**config.mk**
```make
export PLATFORM = ihp-sg13g2
export DESIGN_NAME = data_bus_hub_n_flat
export DESIGN_NICKNAME = d
export VERILOG_FILES = /design/src/rtl/data_bus_pkg.sv /design/src/rtl/data_bus_hub_n_if.sv /design/src/rtl/bus_enable_decoder.sv /design/src/rtl/data_bus_hub_n.sv /design/src/flat_wrapper.sv
export SDC_FILE = /design/constraint.sdc
export NUM_CORES = 1
export LEC_CHECK = 0
export BUFFER_PORTS_ARGS = -buffer_cell sg13g2_buf_2
export CELL_PAD_IN_SITES_DETAIL_PLACEMENT = 1
export CELL_PAD_IN_SITES_GLOBAL_PLACEMENT = 2
export CORE_UTILIZATION = 19
export CTS_CLUSTER_DIAMETER = 30
export CTS_CLUSTER_SIZE = 4
export DETAILED_ROUTE_END_ITERATION = 8
export PLACE_DENSITY = 0.84
export SLEW_MARGIN = 40
export SYNTH_ARGS = -nofsm -noshare
export SYNTH_HDL_FRONTEND = slang
export SYNTH_SLANG_ARGS = --single-unit
```
**constraint.sdc**
```tcl
create_clock -name CLK -period 1.08 [get_ports CLK]
set_input_delay 0.216 -clock CLK [delete_from_list [all_inputs] [get_ports CLK]]
set_output_delay 0.216 -clock CLK [all_outputs]
set_load 0.01 [all_outputs]
```
**src/rtl/data_bus_pkg.sv**
```systemverilog
// Shared constants and types for the CPU data-bus hub: default sizes,
// source-index assignments and the bus word type.
package data_bus_pkg;

   localparam int DATA_BUS_WIDTH = 16;
   localparam int DATA_BUS_N_SRC = 8;

   localparam int SRC_DST      = 0;
   localparam int SRC_SRC      = 1;
   localparam int SRC_RAM      = 2;
   localparam int SRC_PC       = 3;
   localparam int SRC_OPERAND  = 4;
   localparam int SRC_KEYBOARD = 5;
   localparam int SRC_SP       = 6;
   localparam int SRC_SPARE    = 7;

   typedef logic [DATA_BUS_WIDTH-1:0] bus_word_t;

endpackage

```
**src/rtl/data_bus_hub_n_if.sv**
```systemverilog
// Signal bundle between the control unit / sources and the data-bus hub.
// The master drives sources and controls; the slave is the hub itself.
interface data_bus_hub_n_if
   import data_bus_pkg::*;
#(
   parameter int WIDTH     = DATA_BUS_WIDTH,
   parameter int N_SRC     = DATA_BUS_N_SRC,
   parameter int CNT_WIDTH = 8
);
   localparam int SRC_IDX_W = $clog2(N_SRC);

   logic [N_SRC*WIDTH-1:0] SRC_DATA;
   logic [N_SRC-1:0]       SRC_EN;
   logic [WIDTH-1:0]       ALWAYS_ON;
   logic                   HOLD;
   logic                   CLEAR_ERR;
   logic [WIDTH-1:0]       DATA_BUS;
   logic [WIDTH-1:0]       DATA_BUS_Q;
   logic                   BUS_VALID;
   logic [SRC_IDX_W-1:0]   LAST_SRC;
   logic                   CONTENTION;
   logic                   CONTENTION_STICKY;
   logic [CNT_WIDTH-1:0]   CONTENTION_COUNT;

   modport master (
      output SRC_DATA, SRC_EN, ALWAYS_ON, HOLD, CLEAR_ERR,
      input  DATA_BUS, DATA_BUS_Q, BUS_VALID, LAST_SRC,
             CONTENTION, CONTENTION_STICKY, CONTENTION_COUNT
   );

   modport slave (
      input  SRC_DATA, SRC_EN, ALWAYS_ON, HOLD, CLEAR_ERR,
      output DATA_BUS, DATA_BUS_Q, BUS_VALID, LAST_SRC,
             CONTENTION, CONTENTION_STICKY, CONTENTION_COUNT
   );

endinterface

```
**src/rtl/bus_enable_decoder.sv**
```systemverilog
// Classifies the bus-enable vector: any / exactly-one / several set,
// plus the encoded index of the lowest set enable.
module bus_enable_decoder #(
   parameter int  N_SRC     = 8,
   localparam int SRC_IDX_W = $clog2(N_SRC)
) (
   input  logic [N_SRC-1:0]     src_en,
   output logic                 any_en,
   output logic                 one_hot,
   output logic                 multi_en,
   output logic [SRC_IDX_W-1:0] low_idx
);

   logic [N_SRC-1:0] rest_bits;

   // Clearing the lowest set bit leaves zero only when at most one bit was set.
   assign rest_bits = src_en & (src_en - N_SRC'(1));
   assign any_en    = |src_en;
   assign one_hot   = any_en & ~(|rest_bits);
   assign multi_en  = |rest_bits;

   always_comb begin
      low_idx = '0;
      for (int i = N_SRC - 1; i >= 0; i--) begin
         if (src_en[i]) low_idx = SRC_IDX_W'(i);
      end
   end

endmodule

```
**src/rtl/data_bus_hub_n.sv**
```systemverilog
// Data-bus hub: OR-merge of gated sources, registered keeper copy with
// last-driver tracking; contention logic only with DATA_BUS_CONTENTION_CHECK_EN.
module data_bus_hub_n
   import data_bus_pkg::*;
#(
   parameter int WIDTH     = DATA_BUS_WIDTH,
   parameter int N_SRC     = DATA_BUS_N_SRC,
   parameter int CNT_WIDTH = 8
) (
   input  logic            CLK,
   input  logic            RESET,
   data_bus_hub_n_if.slave bus
);

   localparam int SRC_IDX_W = $clog2(N_SRC);

   logic [WIDTH-1:0]     gated [N_SRC];
   logic [WIDTH-1:0]     merged;
   logic                 any_en;
   logic                 one_hot;
   logic                 multi_en;
   logic [SRC_IDX_W-1:0] low_idx;

   logic [WIDTH-1:0]     data_q_reg;
   logic                 valid_reg;
   logic [SRC_IDX_W-1:0] last_src_reg;

   bus_enable_decoder #(.N_SRC(N_SRC)) u_dec (
      .src_en   (bus.SRC_EN),
      .any_en   (any_en),
      .one_hot  (one_hot),
      .multi_en (multi_en),
      .low_idx  (low_idx)
   );

   for (genvar gi = 0; gi < N_SRC; gi++) begin : g_gate
      assign gated[gi] = bus.SRC_DATA[gi*WIDTH +: WIDTH] & {WIDTH{bus.SRC_EN[gi]}};
   end

   always_comb begin
      merged = bus.ALWAYS_ON;
      for (int i = 0; i < N_SRC; i++) merged = merged | gated[i];
   end

   assign bus.DATA_BUS = merged;

   // The unconditional term alone never loads the keeper.
   always_ff @(posedge CLK or posedge RESET) begin
      if (RESET) begin
         data_q_reg   <= '0;
         valid_reg    <= 1'b0;
         last_src_reg <= '0;
      end else if (!bus.HOLD) begin
         valid_reg <= any_en;
         if (any_en)  data_q_reg   <= merged;
         if (one_hot) last_src_reg <= low_idx;
      end
   end

   assign bus.DATA_BUS_Q = data_q_reg;
   assign bus.BUS_VALID  = valid_reg;
   assign bus.LAST_SRC   = last_src_reg;

`ifdef DATA_BUS_CONTENTION_CHECK_EN
   logic                 sticky_reg;
   logic [CNT_WIDTH-1:0] count_reg;

   // A contention in the same cycle as a clear restarts the count at one.
   always_ff @(posedge CLK or posedge RESET) begin
      if (RESET) begin
         sticky_reg <= 1'b0;
         count_reg  <= '0;
      end else if (multi_en && !bus.HOLD) begin
         sticky_reg <= 1'b1;
         if (bus.CLEAR_ERR)       count_reg <= CNT_WIDTH'(1);
         else if (count_reg != '1) count_reg <= count_reg + CNT_WIDTH'(1);
      end else if (bus.CLEAR_ERR) begin
         sticky_reg <= 1'b0;
         count_reg  <= '0;
      end
   end

   assign bus.CONTENTION        = multi_en;
   assign bus.CONTENTION_STICKY = sticky_reg;
   assign bus.CONTENTION_COUNT  = count_reg;
`else
   logic unused_contention;
   assign unused_contention     = &{1'b0, multi_en, bus.CLEAR_ERR};
   assign bus.CONTENTION        = 1'b0;
   assign bus.CONTENTION_STICKY = 1'b0;
   assign bus.CONTENTION_COUNT  = '0;
`endif

endmodule

```
**src/flat_wrapper.sv**
```systemverilog
// flat-port wrapper written by rule: the top's interface ports become plain ports
module data_bus_hub_n_flat import data_bus_pkg::*;
#(
   parameter int WIDTH     = DATA_BUS_WIDTH,
   parameter int N_SRC     = DATA_BUS_N_SRC,
   parameter int CNT_WIDTH = 8
)
  (CLK, RESET, bus_SRC_DATA, bus_SRC_EN, bus_ALWAYS_ON, bus_HOLD, bus_CLEAR_ERR, bus_DATA_BUS, bus_DATA_BUS_Q, bus_BUS_VALID, bus_LAST_SRC, bus_CONTENTION, bus_CONTENTION_STICKY, bus_CONTENTION_COUNT);
  data_bus_hub_n_if #(.WIDTH(WIDTH), .N_SRC(N_SRC), .CNT_WIDTH(CNT_WIDTH)) bus_i ();
  input  logic CLK;
  input  logic RESET;
  input wire logic [$bits(bus_i.SRC_DATA)-1:0] bus_SRC_DATA;
  input wire logic [$bits(bus_i.SRC_EN)-1:0] bus_SRC_EN;
  input wire logic [$bits(bus_i.ALWAYS_ON)-1:0] bus_ALWAYS_ON;
  input wire logic [$bits(bus_i.HOLD)-1:0] bus_HOLD;
  input wire logic [$bits(bus_i.CLEAR_ERR)-1:0] bus_CLEAR_ERR;
  output wire logic [$bits(bus_i.DATA_BUS)-1:0] bus_DATA_BUS;
  output wire logic [$bits(bus_i.DATA_BUS_Q)-1:0] bus_DATA_BUS_Q;
  output wire logic [$bits(bus_i.BUS_VALID)-1:0] bus_BUS_VALID;
  output wire logic [$bits(bus_i.LAST_SRC)-1:0] bus_LAST_SRC;
  output wire logic [$bits(bus_i.CONTENTION)-1:0] bus_CONTENTION;
  output wire logic [$bits(bus_i.CONTENTION_STICKY)-1:0] bus_CONTENTION_STICKY;
  output wire logic [$bits(bus_i.CONTENTION_COUNT)-1:0] bus_CONTENTION_COUNT;
  assign bus_i.SRC_DATA = bus_SRC_DATA;
  assign bus_i.SRC_EN = bus_SRC_EN;
  assign bus_i.ALWAYS_ON = bus_ALWAYS_ON;
  assign bus_i.HOLD = bus_HOLD;
  assign bus_i.CLEAR_ERR = bus_CLEAR_ERR;
  assign bus_DATA_BUS = bus_i.DATA_BUS;
  assign bus_DATA_BUS_Q = bus_i.DATA_BUS_Q;
  assign bus_BUS_VALID = bus_i.BUS_VALID;
  assign bus_LAST_SRC = bus_i.LAST_SRC;
  assign bus_CONTENTION = bus_i.CONTENTION;
  assign bus_CONTENTION_STICKY = bus_i.CONTENTION_STICKY;
  assign bus_CONTENTION_COUNT = bus_i.CONTENTION_COUNT;
  data_bus_hub_n #(.WIDTH(WIDTH), .N_SRC(N_SRC), .CNT_WIDTH(CNT_WIDTH)) u_core (.CLK(CLK), .RESET(RESET), .bus(bus_i));
endmodule
```
==> flow_summary.json, run 1 <==
{
  "htreeDepth": 2,
  "post_layout_nonfiller_instances": 455,
  "cts_tree": "built",
  "timing.final.max_slew_violations": 0,
  "floorplan.core_area_mm2": 0.0151,
  "initial_detailed_routing_violation_count": 111,
  "num_io_pins": 202,
  "post_synth_inst_count": 194,
  "critical_path_class": "input port to primary output",
  "cp_max_fo": 8,
  "drtPass1Iterations": 4,
  "worst_setup_path_start_kind": "input port",
  "clock_power_share": 0.174,
  "violations": "setup timing",
  "ys_warns": 1,
  "clock_root_buffer": "buf_4",
  "worst_slew_pin_slew_ps": 152,
  "die_y_um": 160,
  "hold_buffers": 0,
  "ant_nets": 0,
  "cts_inserted_buffers": 5,
  "layout.core_utilization": 0.388,
  "grt_pass1_wl_um": 22300,
  "rsz_0062_raised_after_global_routing": "yes",
  "timing.critical_path.arrival_ps": 880,
  "post_synth.cell_area_avg_um2": 15.4,
  "clkTransAtPathRegs_ps": 50,
  "fmax_ghz": 0.911,
  "final_net_count": 613,
  "p_seq_frac": 0.487,
  "final_critical_path_setup_slack_ps": -17.7,
  "slowest_library_cell_on_the_worst_path": "a221oi_1",
  "post-dp-hpwl_um": 13400,
  "port_buffer_count": 190,
  "grt_pass1_vias": 2768,
  "synth.lib_cells_used.distinct": 25,
  "most_used_cells_in_the_layout_excluding_fill_and_tap_cells": "188 x buf_2, 52 x buf_1, 32 x a22oi_1",
  "netSwitchingFraction": 0.227,
  "final_min_period_over_clock_period": 1.02,
  "layout_commonest_cell": "buf_2",
  "max_stage_delay_ps": 160,
  "final.min_clock_period_ps": 1100,
  "power_report.internal_total_uw": 1540,
  "totalNegativeSetupSlack_ps": -17.7,
  "dieWidth_um": 160,
  "route.detailed.vias_per_inst": 5.45,
  "placed_cells_incl_taps": 429,
  "floorplan.die_area_mm2": 0.0257,
  "grt_max_degree": 9,
  "max-vdd-ir-drop_mv": 7.20,
  "clock_tree.buffer_depth": 2,
  "run_status": "finished, violations left",
  "clkLatencyLatePin_ps": 200,
  "num_antenna_cells": 0,
  "worst_clock_skew_ps": 0,
  "comb_power_share": 0.339,
  "setup_viol_count_final": 1,
  "finalHoldViolations": 0,
  "tap_cells": 0,
  "number_of_antenna_violations_at_the_first_check_in_global_routing": 0,
  "placement_rows": 32,
  "p_per_area_mw_per_mm2": 341,
  "slew_headroom": 0.939,
  "clock-sinks": 20,
  "most_frequent_cp_cell": "buf_16",
  "globalplace.congestion": 0.611,
  "drive_gt1_frac": 0.512,
  "floorplan.initialDensity": 0.198,
  "power.leakage_uw": 0.577,
  "cp_cell_sequence": "buf_16, buf_16, buf_8, a221oi_1, nand4_1, buf_2",
  "pins_over_their_fanout_limit": 0,
  "switching_power_uw": 454,
  "via_count": 2482,
  "timing.critical_path.to_type": "primary output",
  "drc": 0,
  "globalRouteTotalUtil": 0.0795,
  "yosysSeqAreaShare": 0.328,
  "area.growth.synth_to_final_pct": 96.1,
  "timing.hold.worst.class": "input port to flip-flop",
  "synth.ff_latch_count": 20,
  "syn-cell-area_mm2": 0.00299,
  "critical_path_required_ps": 860,
  "wire_per_inst_um": 35.2,
  "totalWireLength_um": 16000,
  "grt.overflow.total": 0,
  "count_of_maximum_capacitance_violations": 0
}
cells in the mapped netlist:
library cell	count	area, um2
a21o_1	1	12.7
a21oi_1	22	200
a21oi_2	1	14.5
a221oi_1	17	247
a22oi_1	32	347
and2_1	16	145
and2_2	1	10.9
buf_1	13	94.3
buf_16	1	45.4
buf_2	8	72.6
buf_4	1	14.5
buf_8	4	94.3
dfrbpq_1	20	980
inv_1	3	16.3
mux2_1	19	345
nand2_1	3	21.8
nand2b_1	2	18.1
nand4_1	16	174
nor2_1	2	14.5
nor2_2	3	32.7
nor2b_1	1	9.07
o21ai_1	3	27.2
or2_1	3	27.2
tielo	1	7.26
xor2_1	1	14.5
flip-flops by register name (all words and copies together), names as in the netlist:
| name | count |
|---|---|
| u_core.bus.BUS_VALID | 1 |
| u_core.bus.DATA_BUS_Q | 16 |
| u_core.bus.LAST_SRC | 3 |
power groups by stage:
stage               registers, uW  clock network, uW  logic (uW)
finish                        974                348         677
global route                  977                388         728
CTS                           974                356         627
detailed placement            984                  0         572
global placement              984                  0         558
floorplan                     989                  0         221
routing by layer:
layer	track usage	routed length (um)
Metal5	0	0
Metal4	0	168
Metal3	0.137	7540
Metal2	0.186	8300
path summary, 6_finish.rpt:
kind	start	to	slack [ps]	depth (start not counted)
max	bus_SRC_EN[6]	bus_DATA_BUS[15]	-20	6
max in group asynchronous	RESET	u_core.bus.LAST_SRC[1]	500	3
min reg2reg	u_core.bus.BUS_VALID	u_core.bus.BUS_VALID	320	1
min in group asynchronous	RESET	u_core.bus.DATA_BUS_Q[15]	330	2
min	bus_HOLD	u_core.bus.BUS_VALID	240	2
max reg2reg	u_core.bus.LAST_SRC[2]	u_core.bus.LAST_SRC[2]	570	3
cell families (layout without fill, tap and decap cells):
family          Yosys count  count (layout)  share of synthesized area
simple gates             47              47                      0.152
other cells               1              10                    0.00243
xor+xnor                  1               1                    0.00486
flops                    20              20                      0.328
buf+inv                  30             282                      0.113
mux                      19              19                      0.115
compound gates           76              76                      0.284
layout make-up:
cell class	instances	area, um2
fillers	1152	9240
repair buffers	274	3050
multi-input cells	143	1670
flip-flops and latches	20	980
clock buffers	5	72.6
tie cells	10	72.6
inverters	3	16.3
stage by stage:
stage / setup WS (ps) / hold WS, ps / power, uW / area (um2)
after floorplan: 64.4 / 303 / 1210 / 3050
after global placement: -75.1 / 300 / 1540 / 5130
after detailed placement: -101 / 303 / 1560 / 5130
after CTS: 1.22 / 241 / 1960 / 5560
after global routing: -59.3 / 238 / 2090 / 5860
final: -17.7 / 239 / 2000 / 5860
critical path: cells and delay by family:
kind / cells / cell delay [ps]
buf+inv: 4 / 330
compound gates: 1 / 160
simple gates: 1 / 160
what timing repair did:
action	in CTS	in global routing
setup endpoints to repair	15	17
pin swaps	14	15
hold endpoints to repair	0	0
gates resized for setup	24	16
setup buffers	13	8
(Power assumes the default switching activity.)
==> run 2: changes to the inputs <==
--- a/config.mk
+++ b/config.mk
@@ -5,15 +5,15 @@
 export SDC_FILE = /design/constraint.sdc
 export NUM_CORES = 1
 export LEC_CHECK = 0
+export ABC_AREA = 1
 export BUFFER_PORTS_ARGS = -buffer_cell sg13g2_buf_2
 export CELL_PAD_IN_SITES_DETAIL_PLACEMENT = 1
 export CELL_PAD_IN_SITES_GLOBAL_PLACEMENT = 2
-export CORE_UTILIZATION = 19
+export CORE_UTILIZATION = 20
 export CTS_CLUSTER_DIAMETER = 30
 export CTS_CLUSTER_SIZE = 4
 export DETAILED_ROUTE_END_ITERATION = 8
-export PLACE_DENSITY = 0.84
-export SLEW_MARGIN = 40
+export PLACE_DENSITY = 0.86
 export SYNTH_ARGS = -nofsm -noshare
 export SYNTH_HDL_FRONTEND = slang
 export SYNTH_SLANG_ARGS = --single-unit
==> flow_summary.json, run 2 <==
{
  "post_synth.cell_area_avg_um2": 12.2,
  "drive_gt1_frac": 0.468,
  "r2r_end": "u_core.bus.DATA_BUS_Q[6]",
  "setup_viol_count_final": 2,
  "grt.overflow.total": 0,
  "post_synth_most_frequent_cells": "102 x nand2_1, 48 x a221oi_1, 39 x inv_1",
  "pins_over_their_fanout_limit": 0,
  "floorplan.core_area_mm2": 0.0167,
  "critical_path_required_ps": 860,
  "worst_slew_pin_slew_ps": 210,
  "slew_headroom": 0.916,
  "layout_commonest_cell": "buf_2",
  "dieWidth_um": 166,
  "placed_cells_incl_taps": 516,
  "placement_rows": 34,
  "clock_tree.buffer_depth": 2,
  "timing.critical_path.to_type": "primary output",
  "reg2reg_from": "u_core.bus.DATA_BUS_Q[6]",
  "grt_max_degree": 9,
  "fillers": 1285,
  "most_used_cells_in_the_layout_excluding_fill_and_tap_cells": "185 x buf_2, 96 x nand2_1, 51 x buf_1",
  "placed_cell_area_mm2": 0.00552,
  "final_critical_path_setup_slack_ps": -10.3,
  "worstHoldEndpoint": "u_core.bus.BUS_VALID",
  "syn-cell-area_mm2": 0.00342,
  "count_of_maximum_capacitance_violations": 0,
  "worst_clock_skew_ps": 0,
  "floorplan.die_area_mm2": 0.0275,
  "globalRouteTotalUtil": 0.0787,
  "power.leakage_uw": 0.639,
  "via_count": 2834,
  "largest_register_ffs": 16,
  "area.sequential_um2": 980,
  "drc": 0,
  "hold_depth": 2,
  "critical_path_class": "input port to primary output",
  "synth.area.top_cells": "dfrbpq_1 29%, nand2_1 22%, a221oi_1 20%",
  "finalHoldViolations": 0,
  "post_synth_inst_count": 281,
  "post-dp-hpwl_um": 14800,
  "multi_input_comb_area_mm2": 0.00183,
  "totalWireLength_um": 16900,
  "p_per_area_mw_per_mm2": 328,
  "synth.ff_latch_count": 20,
  "die_y_um": 166,
  "num_antenna_cells": 0,
  "layout.cell_area.non_filler_mm2": 0.00655,
  "final_net_count": 703,
  "area.growth.synth_to_final_pct": 91.5,
  "synth.lib_cells_used.distinct": 20,
  "worst-r2r-cell-count": 2,
  "clkLatencyLatePin_ps": 180,
  "netlist.area_leader.share": 0.287,
  "dpl_worst_slack_ps": -103,
  "grt_pass1_vias": 3046,
  "clkTransAtPathRegs_ps": 40,
  "post_layout_nonfiller_instances": 545,
  "ant_nets": 0,
  "final_min_period_over_clock_period": 1.01,
  "wire_per_inst_um": 31.1,
  "worst_setup_path_start_kind": "input port",
  "ys_warns": 1,
  "cts_tree": "built",
  "yosys.cell_count.top_type": "nand2_1",
  "hold_path.startpoint": "bus_HOLD",
  "initial_detailed_routing_violation_count": 123,
  "yosysSeqAreaShare": 0.287,
  "htreeDepth": 2,
  "layout.core_utilization": 0.392,
  "ys.flop_type": "dfrbpq_1",
  "floorplan.initialDensity": 0.204,
  "cp_max_fo": 8,
  "timing.critical_path.arrival_ps": 870,
  "number_of_antenna_violations_at_the_first_check_in_global_routing": 0,
  "max-vdd-ir-drop_mv": 4.10,
  "port_buffer_count": 190,
  "drtPass1Iterations": 4,
  "route.detailed.vias_per_inst": 5.20,
  "violations": "setup timing",
  "final.min_clock_period_ps": 1090,
  "rsz_0062_raised_after_global_routing": "yes",
  "regToRegSetupSlack_ps": 660,
  "hold_buffers": 0,
  "timing.final.max_slew_violations": 0,
  "grt_pass1_wl_um": 23700,
  "fmax_ghz": 0.917,
  "clock_root_buffer": "buf_4",
  "globalplace.congestion": 0.596,
  "tap_cells": 0,
  "timing.hold.worst.class": "input port to flip-flop",
  "clock-sinks": 20,
  "netlist.top_cell.by_area": "dfrbpq_1",
  "run_status": "finished, violations left",
  "num_io_pins": 202,
  "cts_inserted_buffers": 5
}
## run 2: routing by layer
layer	routed length, um	GRT usage	vias to the layer above	share of wire
Metal5	0	0	-	0
Metal3	7140	0.121	65	0.42
Metal2	9290	0.202	1288	0.55
Metal4	502	0.00115	0	0.030
Metal1	-	-	1481	-
## run 2: kinds of logic (layout without fill, tap and decap cells)
group,after synthesis,count (layout),synth area share
and+or+nand+nor,134,134,0.305
other,1,10,0.00212
buffers and inverters,72,327,0.184
DFF,20,20,0.287
AOI/OAI and AO/OA,54,54,0.222
## run 2: worst max-delay path, cell delays in order
cell and delay (ps):
buf_16 60, buf_16 80, a221oi_1 200, nand3_1 130, buf_4 110, buf_8 80
## run 2: layout make-up
type,instances,area share
multi-input cells,188,0.279
clock buffers,5,0.0111
tie cells,10,0.0111
inverters,43,0.0374
repair buffers,279,0.512
flip-flops and latches,20,0.150
## run 2: where the power goes
group	internal (uW)	switching, uW
logic	458	310
clock network	170	156
registers	1030	20.7
## run 2: worst max-delay path by stage
stage	slack [ps]	from	to
detailed placement	-100	bus_SRC_EN[7]	bus_DATA_BUS[3]
CTS	-6	bus_SRC_EN[7]	bus_DATA_BUS[3]
global route	-50	bus_SRC_EN[3]	bus_DATA_BUS[15]
floorplan	140	bus_SRC_EN[6]	u_core.bus.DATA_BUS_Q[10]
global placement	-100	bus_SRC_EN[7]	bus_DATA_BUS[3]
finish	-10	bus_SRC_EN[1]	bus_DATA_BUS[11]
## run 2: timing repair
item / in CTS / in global routing
pin swaps: 10 / 22
setup buffers: 9 / 15
endpoints found under the setup margin: 16 / 16
gates cloned: 0 / 0
gates resized for setup: 30 / 37
## run 2: through the flow
step,total power (uW),setup TNS (ps),hold WS [ps]
after detailed placement,1680,-1350,289
final,2150,-10.6,244
after CTS,2080,-6.08,240
after global routing,2260,-279,244
after global placement,1670,-642,283
after floorplan,1320,0,290
==> run 3: changes to the inputs <==
--- a/config.mk
+++ b/config.mk
@@ -9,11 +9,13 @@
 export BUFFER_PORTS_ARGS = -buffer_cell sg13g2_buf_2
 export CELL_PAD_IN_SITES_DETAIL_PLACEMENT = 1
 export CELL_PAD_IN_SITES_GLOBAL_PLACEMENT = 2
+export CORE_MARGIN = 22
 export CORE_UTILIZATION = 20
 export CTS_CLUSTER_DIAMETER = 30
 export CTS_CLUSTER_SIZE = 4
 export DETAILED_ROUTE_END_ITERATION = 8
 export PLACE_DENSITY = 0.86
+export RECOVER_POWER = 100
 export SYNTH_ARGS = -nofsm -noshare
 export SYNTH_HDL_FRONTEND = slang
 export SYNTH_SLANG_ARGS = --single-unit
==> flow_summary.json, run 3 (synthesis gave the netlist of run 2 again) <==
{
  "run_status": "finished, violations left",
  "violations": "setup timing",
  "r2r_end": "u_core.bus.DATA_BUS_Q[14]",
  "worst_slew_pin_slew_ps": 217,
  "largest_register_ffs": 16,
  "fmax_ghz": 0.893,
  "most_used_cells_in_the_layout_excluding_fill_and_tap_cells": "161 x buf_2, 101 x nand2_1, 77 x buf_1",
  "via_count": 2812,
  "grt.overflow.total": 0,
  "critical_path_class": "input port to primary output",
  "critical_path_required_ps": 860,
  "clkTransAtPathRegs_ps": 40,
  "cp.depth": 7,
  "routed-wl-metal3_um": 7480,
  "final_critical_path_setup_slack_ps": -39.9,
  "number_of_antenna_violations_at_the_first_check_in_global_routing": 0,
  "p_seq_frac": 0.492,
  "timing.critical_path.to_type": "primary output",
  "finalHoldViolations": 0,
  "netSwitchingFraction": 0.225,
  "cp_max_fo": 4,
  "layout.cell_area.non_filler_mm2": 0.00656,
  "placed_cells_incl_taps": 516,
  "cts_inserted_buffers": 5,
  "placed_cell_area_mm2": 0.00554,
  "final.min_clock_period_ps": 1120,
  "port_buffer_count": 190,
  "num_io_pins": 202,
  "most_frequent_cp_cell": "buf_8",
  "floorplan.initialDensity": 0.204,
  "ant_nets": 0,
  "worst-r2r-cell-count": 2,
  "power.leakage_uw": 0.635,
  "tap_cells": 0,
  "die_y_um": 175,
  "power_report.internal_total_uw": 1660,
  "slowest_library_cell_on_the_worst_path": "a221oi_1",
  "max_stage_delay_ps": 170,
  "drive_gt1_frac": 0.409,
  "clock-sinks": 20,
  "max-vdd-ir-drop_mv": 2.00,
  "regToRegSetupSlack_ps": 660,
  "num_antenna_cells": 0,
  "pins_over_their_fanout_limit": 0,
  "timing.hold.worst.class": "input port to flip-flop",
  "placement_rows": 34,
  "p_per_area_mw_per_mm2": 327,
  "floorplan.core_area_mm2": 0.0168,
  "floorplan.die_area_mm2": 0.0305,
  "post_layout_nonfiller_instances": 550,
  "timing.critical_path.from": "bus_SRC_EN[2]",
  "metal2Wirelength_um": 9760,
  "dpl_worst_slack_ps": -163,
  "hold_buffers": 0,
  "count_of_maximum_capacitance_violations": 0,
  "comb_power_share": 0.358,
  "area.growth.synth_to_final_pct": 91.8,
  "rsz_0062_raised_after_global_routing": "yes",
  "clock_tree.buffer_depth": 2,
  "layout.core_utilization": 0.391,
  "switching_power_uw": 483,
  "drc": 0,
  "cts_tree": "built",
  "critical_path.n_buffers_inverters": 5,
  "clock_root_buffer": "buf_4",
  "final_min_period_over_clock_period": 1.04,
  "slew_headroom": 0.914,
  "post-dp-hpwl_um": 15300,
  "wire_per_inst_um": 31.8,
  "final_net_count": 708,
  "setup_viol_count_final": 4,
  "htreeDepth": 2,
  "cp_cell_sequence": "buf_16, buf_8, buf_1, a221oi_1, nand3_1, buf_4, buf_8",
  "clock_power_share": 0.151,
  "layout_commonest_cell": "buf_2",
  "reg2reg_from": "u_core.bus.DATA_BUS_Q[14]",
  "worst_clock_skew_ps": 0,
  "initial_detailed_routing_violation_count": 113,
  "worstSetupEndpoint": "bus_DATA_BUS[3]",
  "grt_max_degree": 9,
  "timing.critical_path.max_delay_family": "buffers and inverters",
  "route.detailed.vias_per_inst": 5.11,
  "globalplace.congestion": 0.617,
  "metal4_wirelength_um": 273,
  "grt_pass1_vias": 3024,
  "dieWidth_um": 175,
  "drtPass1Iterations": 4,
  "grt_pass1_wl_um": 24300,
  "worst_setup_path_start_kind": "input port",
  "timing.final.max_slew_violations": 0,
  "timing.critical_path.arrival_ps": 900,
  "clkLatencyLatePin_ps": 190,
  "globalRouteTotalUtil": 0.0741,
  "totalWireLength_um": 17500
}
## run 3: cell types whose count changed in the layout (fill, tap and decap cells not counted)
cell | before | now
nand2_2 | 10 | 5
inv_1 | 37 | 40
buf_1 | 51 | 77
buf_8 | 17 | 23
buf_2 | 185 | 161
nor2_2 | 5 | 4
nand2_1 | 96 | 101
buf_4 | 14 | 12
nor2_1 | 2 | 3
inv_2 | 6 | 3
buf_16 | 17 | 16
## run 3: routing by layer
metal,track usage,part of all wire
Metal2,0.191,0.56
Metal3,0.115,0.43
Metal4,0,0.016
Metal5,0,0
## run 3: cell type report
type | instances | area (um2)
inverter | 43 | 240
tie | 10 | 72.6
clock buffer | 5 | 72.6
timing repair buffer | 284 | 3390
fill | 1311 | 10200
sequential | 20 | 980
multi-input combinational | 188 | 1800
## run 3: through the flow
stage	power (uW)	hold slack [ps]	setup TNS, ps
after floorplan	1320	290	0
after global placement	1670	283	-1220
after detailed placement	1680	283	-2010
after CTS	2080	239	-181
after global routing	2250	234	-1520
final	2140	239	-82.0
## run 3: how the worst min path moves through the flow
stage	from	end	slack [ps]	cells after the start
floorplan	u_core.bus.LAST_SRC[1]	u_core.bus.LAST_SRC[1]	290	2
global placement	u_core.bus.DATA_BUS_Q[4]	u_core.bus.DATA_BUS_Q[4]	280	2
detailed placement	u_core.bus.DATA_BUS_Q[3]	u_core.bus.DATA_BUS_Q[3]	280	2
CTS	bus_HOLD	u_core.bus.BUS_VALID	240	2
global route	bus_HOLD	u_core.bus.BUS_VALID	230	2
finish	bus_HOLD	u_core.bus.BUS_VALID	240	2
## run 3: what timing repair did
action                     in CTS  in global routing
setup endpoints to repair      15                 16
resized for setup              34                 33
setup buffers                  19                 13
pin swaps                      15                 24
hold endpoints to repair        0                  0
## run 3: power by group through the flow
stage                     combinational (uW)  clock [uW]  sequential (uW)
final                                    767         323             1050
after global placement                   604           0             1060
after global routing                     835         359             1060
after detailed placement                 620           0             1070
after CTS                                697         330             1060
after floorplan                          249           0             1070
